**src/rtl/i2s_transmitter_if.sv**
```systemverilog
// Sample handshake between an audio producer and the I2S transmitter.
// The producer offers a left/right pair; the transmitter accepts it when ready.
interface i2s_transmitter_if #(
  parameter int AUDIO_BIT_WIDTH = 24
) ();
  logic [AUDIO_BIT_WIDTH-1:0] sample_left;
  logic [AUDIO_BIT_WIDTH-1:0] sample_right;
  logic                       sample_valid;
  logic                       sample_ready;

  modport master (
    output sample_left,
    output sample_right,
    output sample_valid,
    input  sample_ready
  );

  modport slave (
    input  sample_left,
    input  sample_right,
    input  sample_valid,
    output sample_ready
  );
endinterface

```
**src/rtl/i2s_transmitter.sv**
```systemverilog
// Standard I2S serializer with a one-pair holding buffer; frames never stall,
// repeating the last pair and pulsing underrun when no new pair is waiting.
module i2s_transmitter #(
  parameter int AUDIO_BIT_WIDTH = 24,
  parameter int BCLK_DIVIDE     = 6,
  parameter int SLOT_WIDTH      = 32
) (
  input  logic             i_clock,
  input  logic             i_reset,
  i2s_transmitter_if.slave bus,
  output logic             o_bclk,
  output logic             o_lrclk,
  output logic             o_sdata,
  output logic             o_underrun
);

  localparam int DIV_W = (BCLK_DIVIDE > 2) ? $clog2(BCLK_DIVIDE) : 1;
  localparam int BIT_W = $clog2(2 * SLOT_WIDTH);
  localparam int IDX_W = (AUDIO_BIT_WIDTH > 2) ? $clog2(AUDIO_BIT_WIDTH) : 1;

  localparam logic [DIV_W-1:0] DIV_LAST = DIV_W'(BCLK_DIVIDE - 1);
  localparam logic [DIV_W-1:0] DIV_HALF = DIV_W'(BCLK_DIVIDE / 2);
  localparam logic [BIT_W-1:0] BIT_LAST = BIT_W'(2 * SLOT_WIDTH - 1);

  logic [DIV_W-1:0]           r_divCnt;
  logic [BIT_W-1:0]           r_bitCnt;
  logic                       r_bclk;
  logic                       r_lrclk;
  logic                       r_sdata;
  logic                       r_underrun;
  logic                       r_bufFull;
  logic                       r_ready;
  logic [AUDIO_BIT_WIDTH-1:0] r_bufLeft;
  logic [AUDIO_BIT_WIDTH-1:0] r_bufRight;
  logic [AUDIO_BIT_WIDTH-1:0] r_frameLeft;
  logic [AUDIO_BIT_WIDTH-1:0] r_frameRight;

  logic             w_evtE;
  logic             w_load;
  logic             w_handshake;
  logic             w_fullNext;
  logic [DIV_W-1:0] w_divNext;
  logic [BIT_W-1:0] w_bitNext;
  logic             w_lrclkNext;
  logic             w_sdataNext;
  logic [IDX_W-1:0] w_leftIdx;
  logic [IDX_W-1:0] w_rightIdx;

  assign w_evtE      = (r_divCnt == DIV_LAST);
  assign w_load      = w_evtE && (r_bitCnt == BIT_LAST);
  assign w_handshake = bus.sample_valid && r_ready;
  assign w_divNext   = w_evtE ? '0 : r_divCnt + 1'b1;

  // Serial outputs are precomputed from the bit count about to be entered so
  // the flops present them in the cycle right after the bclk falling edge.
  always_comb begin
    w_bitNext   = r_bitCnt;
    w_sdataNext = 1'b0;
    if (w_evtE) begin
      w_bitNext = (r_bitCnt == BIT_LAST) ? '0 : r_bitCnt + 1'b1;
    end
    w_lrclkNext = (int'(w_bitNext) >= SLOT_WIDTH);
    w_leftIdx   = IDX_W'(AUDIO_BIT_WIDTH - int'(w_bitNext));
    w_rightIdx  = IDX_W'(AUDIO_BIT_WIDTH + SLOT_WIDTH - int'(w_bitNext));
    if (int'(w_bitNext) >= 1 && int'(w_bitNext) <= AUDIO_BIT_WIDTH) begin
      w_sdataNext = r_frameLeft[w_leftIdx];
    end else if (int'(w_bitNext) >= SLOT_WIDTH + 1 &&
                 int'(w_bitNext) <= SLOT_WIDTH + AUDIO_BIT_WIDTH) begin
      w_sdataNext = r_frameRight[w_rightIdx];
    end
  end

  // A frame load drains the buffer; an accept can only happen while it is empty.
  always_comb begin
    w_fullNext = r_bufFull;
    if (w_load && r_bufFull) begin
      w_fullNext = 1'b0;
    end else if (w_handshake) begin
      w_fullNext = 1'b1;
    end
  end

  always_ff @(posedge i_clock or posedge i_reset) begin
    if (i_reset) begin
      r_divCnt     <= '0;
      r_bitCnt     <= '0;
      r_bclk       <= 1'b0;
      r_lrclk      <= 1'b0;
      r_sdata      <= 1'b0;
      r_underrun   <= 1'b0;
      r_bufFull    <= 1'b0;
      r_ready      <= 1'b1;
      r_bufLeft    <= '0;
      r_bufRight   <= '0;
      r_frameLeft  <= '0;
      r_frameRight <= '0;
    end else begin
      r_divCnt   <= w_divNext;
      r_bclk     <= (w_divNext >= DIV_HALF);
      r_underrun <= w_load && !r_bufFull;
      r_bufFull  <= w_fullNext;
      r_ready    <= !w_fullNext;
      if (w_evtE) begin
        r_bitCnt <= w_bitNext;
        r_lrclk  <= w_lrclkNext;
        r_sdata  <= w_sdataNext;
      end
      if (w_load && r_bufFull) begin
        r_frameLeft  <= r_bufLeft;
        r_frameRight <= r_bufRight;
      end
      if (w_handshake) begin
        r_bufLeft  <= bus.sample_left;
        r_bufRight <= bus.sample_right;
      end
    end
  end

  assign bus.sample_ready = r_ready;
  assign o_bclk           = r_bclk;
  assign o_lrclk          = r_lrclk;
  assign o_sdata          = r_sdata;
  assign o_underrun       = r_underrun;

endmodule

```
**src/flat_wrapper.sv**
```systemverilog
// flat-port wrapper written by rule: the top's interface ports become plain ports
module i2s_transmitter_flat 
#(
  parameter int AUDIO_BIT_WIDTH = 24,
  parameter int BCLK_DIVIDE     = 6,
  parameter int SLOT_WIDTH      = 32
)
  (i_clock, i_reset, o_bclk, o_lrclk, o_sdata, o_underrun, bus_sample_left, bus_sample_right, bus_sample_valid, bus_sample_ready);
  i2s_transmitter_if #(.AUDIO_BIT_WIDTH(AUDIO_BIT_WIDTH)) bus_i ();
  input  logic i_clock;
  input  logic i_reset;
  output logic o_bclk;
  output logic o_lrclk;
  output logic o_sdata;
  output logic o_underrun;
  input wire logic [$bits(bus_i.sample_left)-1:0] bus_sample_left;
  input wire logic [$bits(bus_i.sample_right)-1:0] bus_sample_right;
  input wire logic [$bits(bus_i.sample_valid)-1:0] bus_sample_valid;
  output wire logic [$bits(bus_i.sample_ready)-1:0] bus_sample_ready;
  assign bus_i.sample_left = bus_sample_left;
  assign bus_i.sample_right = bus_sample_right;
  assign bus_i.sample_valid = bus_sample_valid;
  assign bus_sample_ready = bus_i.sample_ready;
  i2s_transmitter #(.AUDIO_BIT_WIDTH(AUDIO_BIT_WIDTH), .BCLK_DIVIDE(BCLK_DIVIDE), .SLOT_WIDTH(SLOT_WIDTH)) u_core (.i_clock(i_clock), .i_reset(i_reset), .bus(bus_i), .o_bclk(o_bclk), .o_lrclk(o_lrclk), .o_sdata(o_sdata), .o_underrun(o_underrun));
endmodule
```
**config.mk**
```make
export PLATFORM = ihp-sg13g2
export DESIGN_NAME = i2s_transmitter_flat
export DESIGN_NICKNAME = d
export VERILOG_FILES = /design/src/rtl/i2s_transmitter_if.sv /design/src/rtl/i2s_transmitter.sv /design/src/flat_wrapper.sv
export SDC_FILE = /design/constraint.sdc
export NUM_CORES = 1
export LEC_CHECK = 0
export BUFFER_PORTS_ARGS = -buffer_cell sg13g2_buf_2
export CAP_MARGIN = 0
export CORE_UTILIZATION = 58
export CTS_CLUSTER_SIZE = 6
export DETAILED_ROUTE_END_ITERATION = 10
export PLACE_DENSITY = 0.86
export SLEW_MARGIN = 20
export SYNTH_ARGS = -nofsm -noshare
export SYNTH_HDL_FRONTEND = slang
export SYNTH_SLANG_ARGS = --single-unit
```
**constraint.sdc**
```tcl
create_clock -name i_clock -period 3.4 [get_ports i_clock]
set_input_delay 0.51 -clock i_clock [delete_from_list [all_inputs] [get_ports i_clock]]
set_output_delay 0.51 -clock i_clock [all_outputs]
set_load 0.05 [all_outputs]
```
==> results.rst, run 1 <==
.. list-table::
   :header-rows: 1

   * - Metric
     - Value
   * - Run status
     - complete, but fails checks
   * - Failing checks
     - fanout limit
   * - Hold violation total from the final report
     - 0
   * - Area of the core region
     - 15900 um2
   * - Setup slack of the worst register-to-register path
     - 1.28 ns
   * - TritonCTS clock tree
     - done
   * - Storage element area
     - 5390 um2
   * - Iteration-0 DRC Markers
     - 241
   * - Critical Path Start Type
     - flop
   * - Fraction of power spent switching nets
     - 14.4%
   * - Final slew viol count
     - 0
   * - Hold EP
     - u_core.o_underrun
   * - Required time worst endpoint
     - 3.63 ns
   * - Top cells by area, synth
     - dfrbpq_1 (57%), mux2_1 (20%), a221oi_1 (1.5%)
   * - Std-Cell Rows
     - 33
   * - Tightest hold margin
     - 0.301 ns
   * - Number of synthesis warnings
     - 1
   * - Die height
     - 163 um
   * - End of the worst register-to-register path
     - u_core.r_frameRight[13]
   * - Synthesized flop and latch total
     - 110
   * - Worst path most repeated cell
     - buf_1
   * - Clock edge transition at the registers on the reported setup and hold paths
     - 0.04 ns
   * - Max_slew headroom
     - 83.1%
   * - Worst-case vdd ir drop
     - 0.00265 V
   * - Setup repair after global routing missed its margin
     - no
   * - Hold-critical path depth
     - 1
   * - Final setup fails
     - 0
   * - Setup slack of the critical path after layout
     - 1.28 ns
   * - Total Nets Final
     - 570
   * - Part of the power in the clock network
     - 22.4%
   * - Setup total negative slack
     - 0 ns
   * - Static leakage
     - 0.420 uW
   * - Logic pwr share
     - 5.8%
   * - Number of antenna violations at the first check in global routing
     - 0
   * - Worst Reg-to-Reg Cells
     - 7
   * - Quantity of gates resized following cts
     - 0
   * - Cell-internal power
     - 2490 uW
   * - Largest area contributor in the netlist
     - dfrbpq_1
   * - Worst Min Path Start
     - u_core.r_bufFull
   * - Post-synthesis cell area
     - 9510 um2
   * - Starting utilization of the core area
     - 59.7%
   * - Cell count after synthesis
     - 423
   * - Worst slack, placed
     - 1.31 ns
   * - Final HPWL DP
     - 11800 um
   * - Area of the multi-input gates
     - 3600 um2
   * - Tcrit/Tclk final
     - 62.3%
   * - Aggregate global routing overflow
     - 0
   * - Pins over their fanout limit
     - 1
   * - Full die area
     - 26600 um2
   * - Total nets after synthesis
     - 474
   * - Critical path's slowest cell
     - nand4_1
   * - Area overhead of the layout relative to synthesis
     - 8.83%
   * - Deepest clock path buffer count
     - 2
   * - Sequential cell fraction of total power
     - 71.8%
   * - Most frequent cells after synthesis
     - dfrbpq_1 (110), mux2_1 (105), nand2_1 (19), inv_1 (15), o21ai_1 (15)
   * - Post-CTS setup buffers
     - 0
   * - Actual slew at the worst max-slew pin
     - 0.424 ns
   * - Buffer and inverter count on the worst path
     - 3
   * - Leading register cell type out of synthesis
     - dfrbpq_1
   * - Max incr delay on CP
     - 0.43 ns
   * - GRT Resource Usage Total
     - 8.09%
   * - Cell-by-cell listing of the critical path
     - nand3b_1 > nor3_2 > nand4_1 > buf_1 > buf_1 > buf_1 > mux2_1
   * - Switching power
     - 418 uW
   * - Global placement routability congestion
     - 0.477
   * - Number of buffers inserted during clock tree synthesis
     - 17
   * - Launch instance of the worst register-to-register path
     - u_core.r_divCnt[1]
   * - Critical Path Sink Type
     - flop
   * - Count of clock tree sinks
     - 110
   * - Count of pins on the block boundary
     - 56
   * - Arrival @ worst endpoint
     - 2.35 ns
   * - Fraction of post-synthesis cell area in the top cell type by area
     - 56.6%
   * - Avg WL per Cell
     - 29.0 um
   * - Skew final
     - 0.0117 ns
   * - Post-CTS Hold Buffers
     - 0
   * - Class of the most critical hold timing path
     - reg -> reg
   * - Number of max-capacitance violations reported
     - 0
   * - Start-to-end type of the worst setup path
     - reg -> reg
   * - Routed Wire Length
     - 15100 um
   * - Per-instance average area after synthesis
     - 22.5 um2
   * - Largest net degree at the start of global routing
     - 17
   * - Ratio of cells with drive above 1 in the final layout
     - 14.3%
   * - Top delay family on crit path
     - simple AND/OR/NAND/NOR gates
   * - Antenna cells
     - 0
   * - Number of global-route vias before repair
     - 3727
   * - Final critical-path required period
     - 2.12 ns
   * - Insertion delay of the later-clocked pin in the worst-skew pair
     - 0.35 ns
   * - Count of unique library cells instantiated by Yosys
     - 32
   * - Total power divided by cell area
     - 280 nW/um2
   * - Width of the die
     - 163 um
   * - Filler Cell Count
     - 715
   * - Number of iterations in the first detailed-routing pass
     - 4
   * - Tap cell instance count
     - 0
   * - Detailed-route DRC error count
     - 0
   * - Critical path peak fanout
     - 7
   * - Port Buf Inserts
     - 55
   * - H-tree levels
     - 4
   * - Average vias per placed instance
     - 6.77
   * - Antenna violation net count after detailed routing
     - 0
   * - Clock root cell
     - buf_4
   * - Wire length of the first global-routing pass
     - 24300 um
   * - Sequential share of the synthesized area
     - 56.6%
   * - Via count of the routed design
     - 3515
   * - Count leader, synth
     - dfrbpq_1
   * - Peak Freq
     - 472 MHz
[cell type report]
class | instances | area share (%)
clock inverters | 2 | 0.105
flip-flops and latches | 110 | 52.1
inverters | 15 | 0.789
clock buffers | 17 | 3.79
repair buffers | 108 | 8.53
multi-input cells | 267 | 34.7
[worst register-to-register path: cells and delay by family, from the launching register on]
kind	cells	stage delay, ns
multiplexers	1	0.16
flip-flops	1	0.23
buffers and inverters	3	0.62
AND/OR/NAND/NOR	3	0.98
[worst max-delay path by stage]
stage	startpoint	cells past startpoint	slack (ns)	end
floorplan	i_reset	1	0.79	u_core.bus.sample_ready
global placement	u_core.r_divCnt[1]	7	1.47	u_core.r_frameRight[7]
detailed placement	u_core.r_divCnt[1]	7	1.31	u_core.r_frameRight[13]
CTS	u_core.r_divCnt[1]	7	1.31	u_core.r_frameRight[13]
global route	u_core.r_divCnt[1]	7	1.10	u_core.r_frameRight[23]
finish	u_core.r_divCnt[1]	7	1.28	u_core.r_frameRight[13]
[cells by family (layout without fill, tap and decap cells)]
logic type	Yosys count	count (layout)	share of synthesized area [%]
mux	107	107	20.8
flops	110	110	56.6
simple gates	95	95	9.23
buf+inv	46	142	5.55
compound gates	57	57	6.52
xor+xnor	8	8	1.22
[power groups by stage]
stage	Sequential, uW	Combinational (uW)	Clock [uW]
5_1_grt	2100	185	714
2_1_floorplan	2080	130	0
3_5_place_dp	2110	168	0
6_report	2080	169	651
3_3_place_gp	2100	163	0
4_1_cts	2090	171	666
[through the flow]
stage	cells	total power [uW]	instance area [um2]	utilization, %
2_1_floorplan	423	2210	9510	-
5_1_grt	519	3000	10400	65.0
4_1_cts	519	2930	10400	65.0
3_5_place_dp	500	2280	9950	62.5
3_3_place_gp	500	2270	9950	62.5
6_report	519	2900	10400	65.0
[routing by layer]
metal / wire length, um / up-vias / global-route usage, %
Metal5: 64 / - / 0
Metal4: 815 / 4 / 0.431
Metal3: 6340 / 133 / 12.2
Metal2: 7840 / 1579 / 20.7
Metal1: - / 1799 / -
[cells in the final DEF, fill, tap and decap left out, drive strengths merged, types with 4 or more instances in the layout]
master,instances
dfrbpq,110
a21o,8
and2,10
inv,17
nor3,8
a21oi,13
buf,125
o21ai,15
a221oi,10
nand2,19
nor4,4
nor2,13
nand2b,8
a22oi,11
mux2,105
nand3b,4
nand3,9
nand4,8
xnor2,8
[sequential cells by signal, indices dropped and copies added, names as in the netlist, 3 cells and up]
name,cells
u_core.r_frameLeft,24
u_core.r_bufRight,24
u_core.r_frameRight,24
u_core.r_divCnt,3
u_core.r_bitCnt,5
u_core.r_bufLeft,24
No activity file was read; power rests on OpenSTA's default activity.
==> run 2, diff against run 1 <==
==> constraint.sdc (replaced) <==
create_clock -name i_clock -period 2.1 [get_ports i_clock]
set_input_delay 0.315 -clock i_clock [delete_from_list [all_inputs] [get_ports i_clock]]
set_output_delay 0.315 -clock i_clock [all_outputs]
set_load 0.05 [all_outputs]
==> run 2 against run 1 <==
  * The run still ends with fanout limit unresolved
  * First-iteration DRC count down 7.1%
  * Global-route usage about the same
  * Worst hold slack worse by 0.14 ns
  * Design area up 0.54%
  * Largest power group unchanged
  * Total power up 62%
  * Clock skew down 0.0029 ns
  * Sequential cell count unchanged
  * Routed wire length down 1.2%
  * Die area unchanged
  * Final cell count up 0.96%
==> results.rst, run 2 (same netlist as run 1, synthesis figures left out) <==
.. list-table::
   :header-rows: 1

   * - Metric
     - Value
   * - Setup repair after global routing missed its margin
     - no
   * - Fraction of power spent switching nets
     - 14.3%
   * - H-tree levels
     - 4
   * - Skew final
     - 0.00881 ns
   * - Placed cell count
     - 505
   * - Antenna violation net count after detailed routing
     - 0
   * - Number of max-capacitance violations reported
     - 0
   * - Final slew viol count
     - 0
   * - Area overhead of the layout relative to synthesis
     - 9.42%
   * - Area of the core region
     - 15900 um2
   * - Peak Freq
     - 584 MHz
   * - Final critical-path required period
     - 1.71 ns
   * - Failing checks
     - fanout limit
   * - Class of the most critical hold timing path
     - in -> reg
   * - Insertion delay of the later-clocked pin in the worst-skew pair
     - 0.35 ns
   * - Count of pins on the block boundary
     - 56
   * - Start-to-end type of the worst setup path
     - reg -> reg
   * - Clock root cell
     - buf_4
   * - Hold violation total from the final report
     - 0
   * - Critical Path Sink Type
     - flop
   * - Deepest clock path buffer count
     - 2
   * - Area of the multi-input gates
     - 3600 um2
   * - Tap cell instance count
     - 0
   * - Full die area
     - 26600 um2
   * - Total Nets Final
     - 575
   * - Pins over their fanout limit
     - 1
   * - Post-CTS Hold Buffers
     - 0
   * - Top library cells by usage in the layout, fill and taps aside
     - dfrbpq_1 (110), mux2_1 (105), buf_2 (56), buf_1 (56), nand2_1 (19)
   * - Final setup fails
     - 0
   * - GRT Resource Usage Total
     - 8.04%
   * - Width of the die
     - 163 um
   * - Sequential cell fraction of total power
     - 71.9%
   * - Number of buffers inserted during clock tree synthesis
     - 17
   * - Die height
     - 163 um
   * - Std-Cell Rows
     - 33
   * - Max_slew headroom
     - 89.6%
   * - Antenna cells
     - 0
   * - Required time worst endpoint
     - 2.31 ns
   * - Starting utilization of the core area
     - 59.7%
   * - Largest net degree at the start of global routing
     - 17
   * - Average vias per placed instance
     - 6.74
   * - Cell-internal power
     - 4030 uW
   * - Tightest hold margin
     - 0.157 ns
   * - Via count of the routed design
     - 3534
   * - Iteration-0 DRC Markers
     - 224
   * - Setup slack of the critical path after layout
     - 0.387 ns
   * - Clock edge transition at the registers on the reported setup and hold paths
     - 0.04 ns
   * - Actual slew at the worst max-slew pin
     - 0.260 ns
   * - Post-CTS setup buffers
     - 0
   * - Setup total negative slack
     - 0 ns
   * - Hold-critical path depth
     - 2
   * - Number of global-route vias before repair
     - 3713
   * - Run status
     - complete, but fails checks
   * - Static leakage
     - 0.411 uW
   * - Arrival @ worst endpoint
     - 1.92 ns
   * - Quantity of gates resized following cts
     - 0
   * - Number of antenna violations at the first check in global routing
     - 0
   * - Critical path peak fanout
     - 7
   * - Avg WL per Cell
     - 28.4 um
   * - Storage element area
     - 5390 um2
   * - Final HPWL DP
     - 11800 um
   * - Detailed-route DRC error count
     - 0
   * - Global placement routability congestion
     - 0.485
   * - Routed Wire Length
     - 14900 um
   * - Critical Path Start Type
     - flop
   * - Count of clock tree sinks
     - 110
   * - Worst Reg-to-Reg Cells
     - 9
   * - Ratio of cells with drive above 1 in the final layout
     - 14.7%
   * - TritonCTS clock tree
     - done
   * - Worst slack, placed
     - 0.402 ns
   * - Tcrit/Tclk final
     - 81.6%
   * - Wire length of the first global-routing pass
     - 24300 um
   * - Non-Filler Instances
     - 524
   * - Logic pwr share
     - 6.0%
   * - Number of iterations in the first detailed-routing pass
     - 4
   * - Part of the power in the clock network
     - 22.1%
   * - Port Buf Inserts
     - 55
   * - Worst-case vdd ir drop
     - 0.00330 V
   * - Switching power
     - 673 uW
   * - Total power divided by cell area
     - 452 nW/um2
   * - Most common library cell in the layout ignoring fill and taps
     - dfrbpq_1
   * - Filler Cell Count
     - 742
   * - Aggregate global routing overflow
     - 0
[run 2: cell count changes in the layout (fill, tap and decap cells not counted)]
cell / change
buf_1: +3
buf_2: +1
buf_8: +1
inv_1: -1
inv_2: +1
[run 2: final cells by class]
type / count / area share (%)
clock buffer: 17 / 3.77
multi-input combinational: 267 / 34.5
inverter: 15 / 0.802
timing repair buffer: 113 / 9.01
clock inverter: 2 / 0.105
sequential: 110 / 51.8
[run 2: worst max-delay path, cell delays in order (launching register included)]
cell and delay, ns:
dfrbpq_1 0.22, nand3b_1 0.24, buf_1 0.19, buf_1 0.16, and2_1 0.14, a221oi_1 0.15, a22oi_1 0.08, nand2b_1 0.10
a221oi_1 0.17, a221oi_1 0.11
[run 2: path summary, 6_finish.rpt]
kind / slack [ns] / from / to
setup / recovery: 0.39 / u_core.r_divCnt[1] / u_core.o_sdata
hold / removal: 0.16 / bus_sample_left[3] / u_core.r_bufLeft[3]
setup reg to reg: 0.39 / u_core.r_divCnt[1] / u_core.o_sdata
hold reg to reg: 0.29 / u_core.r_bufFull / u_core.o_underrun
max in group asynchronous: 1.23 / i_reset / u_core.r_bufLeft[22]
min in group asynchronous: 0.22 / i_reset / u_core.r_frameLeft[3]
[run 2: through the flow]
step | instance area (um2) | utilization [%] | power, uW
after floorplan | 9510 | - | 3570
after global placement | 10000 | 62.8 | 3670
after detailed placement | 10000 | 62.8 | 3700
after CTS | 10400 | 65.4 | 4730
after global routing | 10400 | 65.4 | 4860
final | 10400 | 65.4 | 4700
[run 2: power by group through the flow]
stage	Clock (uW)	Combinational [uW]	Sequential, uW
6_report	1040	281	3380
2_1_floorplan	0	210	3360
3_3_place_gp	0	267	3400
3_5_place_dp	0	282	3420
4_1_cts	1060	284	3390
5_1_grt	1140	312	3410
[run 2: per-layer routing]
| layer | up-vias | wire, um | track usage, % |
|---|---|---|---|
| Metal1 | 1814 | - | - |
| Metal5 | - | 0 | 0 |
| Metal4 | 0 | 756 | 0.0517 |
| Metal2 | 1571 | 7900 | 21.2 |
| Metal3 | 149 | 6230 | 12.0 |
==> run 3, diff against run 2 <==
--- a/config.mk
+++ b/config.mk
@@ -7,10 +7,10 @@
 export LEC_CHECK = 0
 export BUFFER_PORTS_ARGS = -buffer_cell sg13g2_buf_2
 export CAP_MARGIN = 0
-export CORE_UTILIZATION = 58
+export CORE_UTILIZATION = 53
 export CTS_CLUSTER_SIZE = 6
 export DETAILED_ROUTE_END_ITERATION = 10
-export PLACE_DENSITY = 0.86
+export PLACE_DENSITY = 0.83
 export SLEW_MARGIN = 20
 export SYNTH_ARGS = -nofsm -noshare
 export SYNTH_HDL_FRONTEND = slang
==> constraint.sdc (replaced) <==
create_clock -name i_clock -period 1.5 [get_ports i_clock]
set_input_delay 0.225 -clock i_clock [delete_from_list [all_inputs] [get_ports i_clock]]
set_output_delay 0.225 -clock i_clock [all_outputs]
set_load 0.05 [all_outputs]
==> run 3 against run 2 <==
  * The flow still finishes with violations (fanout limit)
  * First-iteration DRC count rose by 5.8%
  * Count of clock-buffer cells in the layout did not move
  * Via count rose by 2.8%
  * Critical path depth fell by 1
  * Final cell count rose by 5.0%
  * Register-to-register slack got worse by 0.34 ns
  * Sequential cell count did not move
  * Clock power rose by 38%
  * Die area rose by 7.4%
==> results.rst, run 3 (same netlist as run 1, synthesis figures left out) <==
.. list-table::
   :header-rows: 1

   * - Metric
     - Value
   * - Die height
     - 169 um
   * - Setup repair after global routing missed its margin
     - yes
   * - Routed length on Metal3
     - 6470 um
   * - Run status
     - complete, but fails checks
   * - Total Nets Final
     - 601
   * - Start-to-end type of the worst setup path
     - reg -> reg
   * - Fraction of power spent switching nets
     - 14.0%
   * - Deepest clock path buffer count
     - 2
   * - Count of clock tree sinks
     - 110
   * - Failing checks
     - fanout limit
   * - Metal2 usage
     - 18.8%
   * - TritonCTS clock tree
     - done
   * - Storage element area
     - 5390 um2
   * - Final Instance Area
     - 10800 um2
   * - Wire length of the first global-routing pass
     - 23900 um
   * - Switching power
     - 914 uW
   * - Area of the core region
     - 17700 um2
   * - Count of pins on the block boundary
     - 56
   * - Largest net degree at the start of global routing
     - 17
   * - GRT Resource Usage Total
     - 7.37%
   * - Critical Path Sink Type
     - flop
   * - Area of the multi-input gates
     - 3610 um2
   * - Width of the die
     - 169 um
   * - Peak Freq
     - 690 MHz
   * - Hold violation total from the final report
     - 0
   * - Post-CTS Hold Buffers
     - 0
   * - Skew final
     - 0.00399 ns
   * - Final critical-path required period
     - 1.45 ns
   * - Final slew viol count
     - 0
   * - Iteration-0 DRC Markers
     - 237
   * - Placed cell count
     - 514
   * - Cell-internal power
     - 5640 uW
   * - Filler Cell Count
     - 836
   * - Static leakage
     - 0.508 uW
   * - Antenna cells
     - 0
   * - Area overhead of the layout relative to synthesis
     - 13.4%
   * - Pins over their fanout limit
     - 1
   * - Overall power consumption
     - 6550 uW
   * - Port Buf Inserts
     - 55
   * - Total power divided by cell area
     - 607 nW/um2
   * - Number of iterations in the first detailed-routing pass
     - 4
   * - H-tree levels
     - 4
   * - Critical path peak fanout
     - 7
   * - Std-Cell Rows
     - 35
   * - Final setup fails
     - 0
   * - Clock root cell
     - buf_4
   * - Average vias per placed instance
     - 6.61
   * - Required time worst endpoint
     - 1.72 ns
   * - Actual slew at the worst max-slew pin
     - 0.277 ns
   * - Final HPWL DP
     - 11900 um
   * - Full die area
     - 28600 um2
   * - Number of global-route vias before repair
     - 3761
   * - Logic pwr share
     - 5.9%
   * - Clock edge transition at the registers on the reported setup and hold paths
     - 0.04 ns
   * - Tcrit/Tclk final
     - 96.6%
   * - Class of the most critical hold timing path
     - in -> reg
   * - Starting utilization of the core area
     - 53.9%
   * - Routed Wire Length
     - 15400 um
   * - Final core utilization
     - 61.1%
   * - Avg WL per Cell
     - 28.0 um
   * - Metal3 Usage GRT
     - 11.1%
   * - Ratio of cells with drive above 1 in the final layout
     - 19.3%
   * - Insertion delay of the later-clocked pin in the worst-skew pair
     - 0.34 ns
   * - Tap cell instance count
     - 0
   * - Via count of the routed design
     - 3633
   * - Non-Filler Instances
     - 550
   * - Max_slew headroom
     - 89.0%
   * - Number of buffers inserted during clock tree synthesis
     - 17
   * - Critical Path Start Type
     - flop
   * - Antenna violation net count after detailed routing
     - 0
   * - Global placement routability congestion
     - 0.493
   * - Metal4 WL post-DR
     - 946 um
   * - Most common library cell in the layout ignoring fill and taps
     - dfrbpq_1
   * - Top library cells by usage in the layout, fill and taps aside
     - dfrbpq_1 (108), mux2_1 (105), buf_2 (70)
   * - Aggregate global routing overflow
     - 0
   * - Setup total negative slack
     - 0 ns
   * - Placed cell areas
     - 10100 um2
   * - Metal4 layer usage reported by global route
     - 0.481%
   * - Sequential cell fraction of total power
     - 72.1%
   * - Number of max-capacitance violations reported
     - 0
   * - Detailed-route DRC error count
     - 0
   * - Arrival @ worst endpoint
     - 1.67 ns
   * - GRT busiest layer
     - Metal2
   * - Metal2 wire length
     - 7950 um
   * - Number of antenna violations at the first check in global routing
     - 0
   * - Part of the power in the clock network
     - 22.0%
   * - Worst-case vdd ir drop
     - 0.00627 V
==> run 3: cell type report <==
cell class | instances | share of cell area [%]
Sequential cell | 110 | 50.0
Multi-Input combinational cell | 267 | 33.4
Timing Repair Buffer | 139 | 12.1
Clock buffer | 17 | 3.63
Inverter | 15 | 0.790
Clock inverter | 2 | 0.101
==> run 3: metal layers <==
| metal | vias to the layer above | share of wire, % |
|---|---|---|
| Metal2 | 1618 | 52 |
| Metal5 | - | 0.12 |
| Metal3 | 153 | 42 |
| Metal4 | 2 | 6.1 |
| Metal1 | 1860 | - |
==> run 3: critical path: stages (launching register included) <==
cell	delay [ns]
dfrbpq_2	0.20
nand3b_1	0.14
buf_2	0.15
buf_2	0.09
nor3_2	0.13
nand4_1	0.19
buf_4	0.18
buf_2	0.12
mux2_1	0.14
==> run 3: power by group through the flow <==
stage / Combinational, uW / Sequential [uW] / Clock [uW]
after global routing: 419 / 4770 / 1590
after detailed placement: 386 / 4780 / 0
after CTS: 388 / 4730 / 1480
after global placement: 373 / 4760 / 0
after floorplan: 294 / 4700 / 0
final: 385 / 4720 / 1440
==> run 3: path summary, 6_finish.rpt <==
kind                                    start                    end  slack (ns)  cells past startpoint
max                        u_core.r_divCnt[2]  u_core.r_frameLeft[0]        0.05                      8
min in group asynchronous             i_reset  u_core.r_bufRight[19]        0.15                      2
min                        bus_sample_left[1]    u_core.r_bufLeft[1]        0.08                      2
max reg2reg                u_core.r_divCnt[2]  u_core.r_frameLeft[0]        0.05                      8
min reg2reg                  u_core.r_bufFull      u_core.o_underrun        0.28                      1
max in group asynchronous             i_reset      u_core.o_underrun        0.83                      4
==> run 3: what timing repair did <==
action | CTS | global route
setup buffers | 1 | 17
pin swaps | 1 | 9
resized for setup | 1 | 18
endpoints found under the setup margin | 1 | 22
==> run 3: metrics by stage <==
stage          hold slack [ns]  setup WS, ns
3_5_place_dp             0.275       -0.0232
2_1_floorplan            0.245         0.104
3_3_place_gp             0.271         0.115
4_1_cts                 0.0538       0.00944
5_1_grt                 0.0295       -0.0687
6_report                0.0780        0.0508
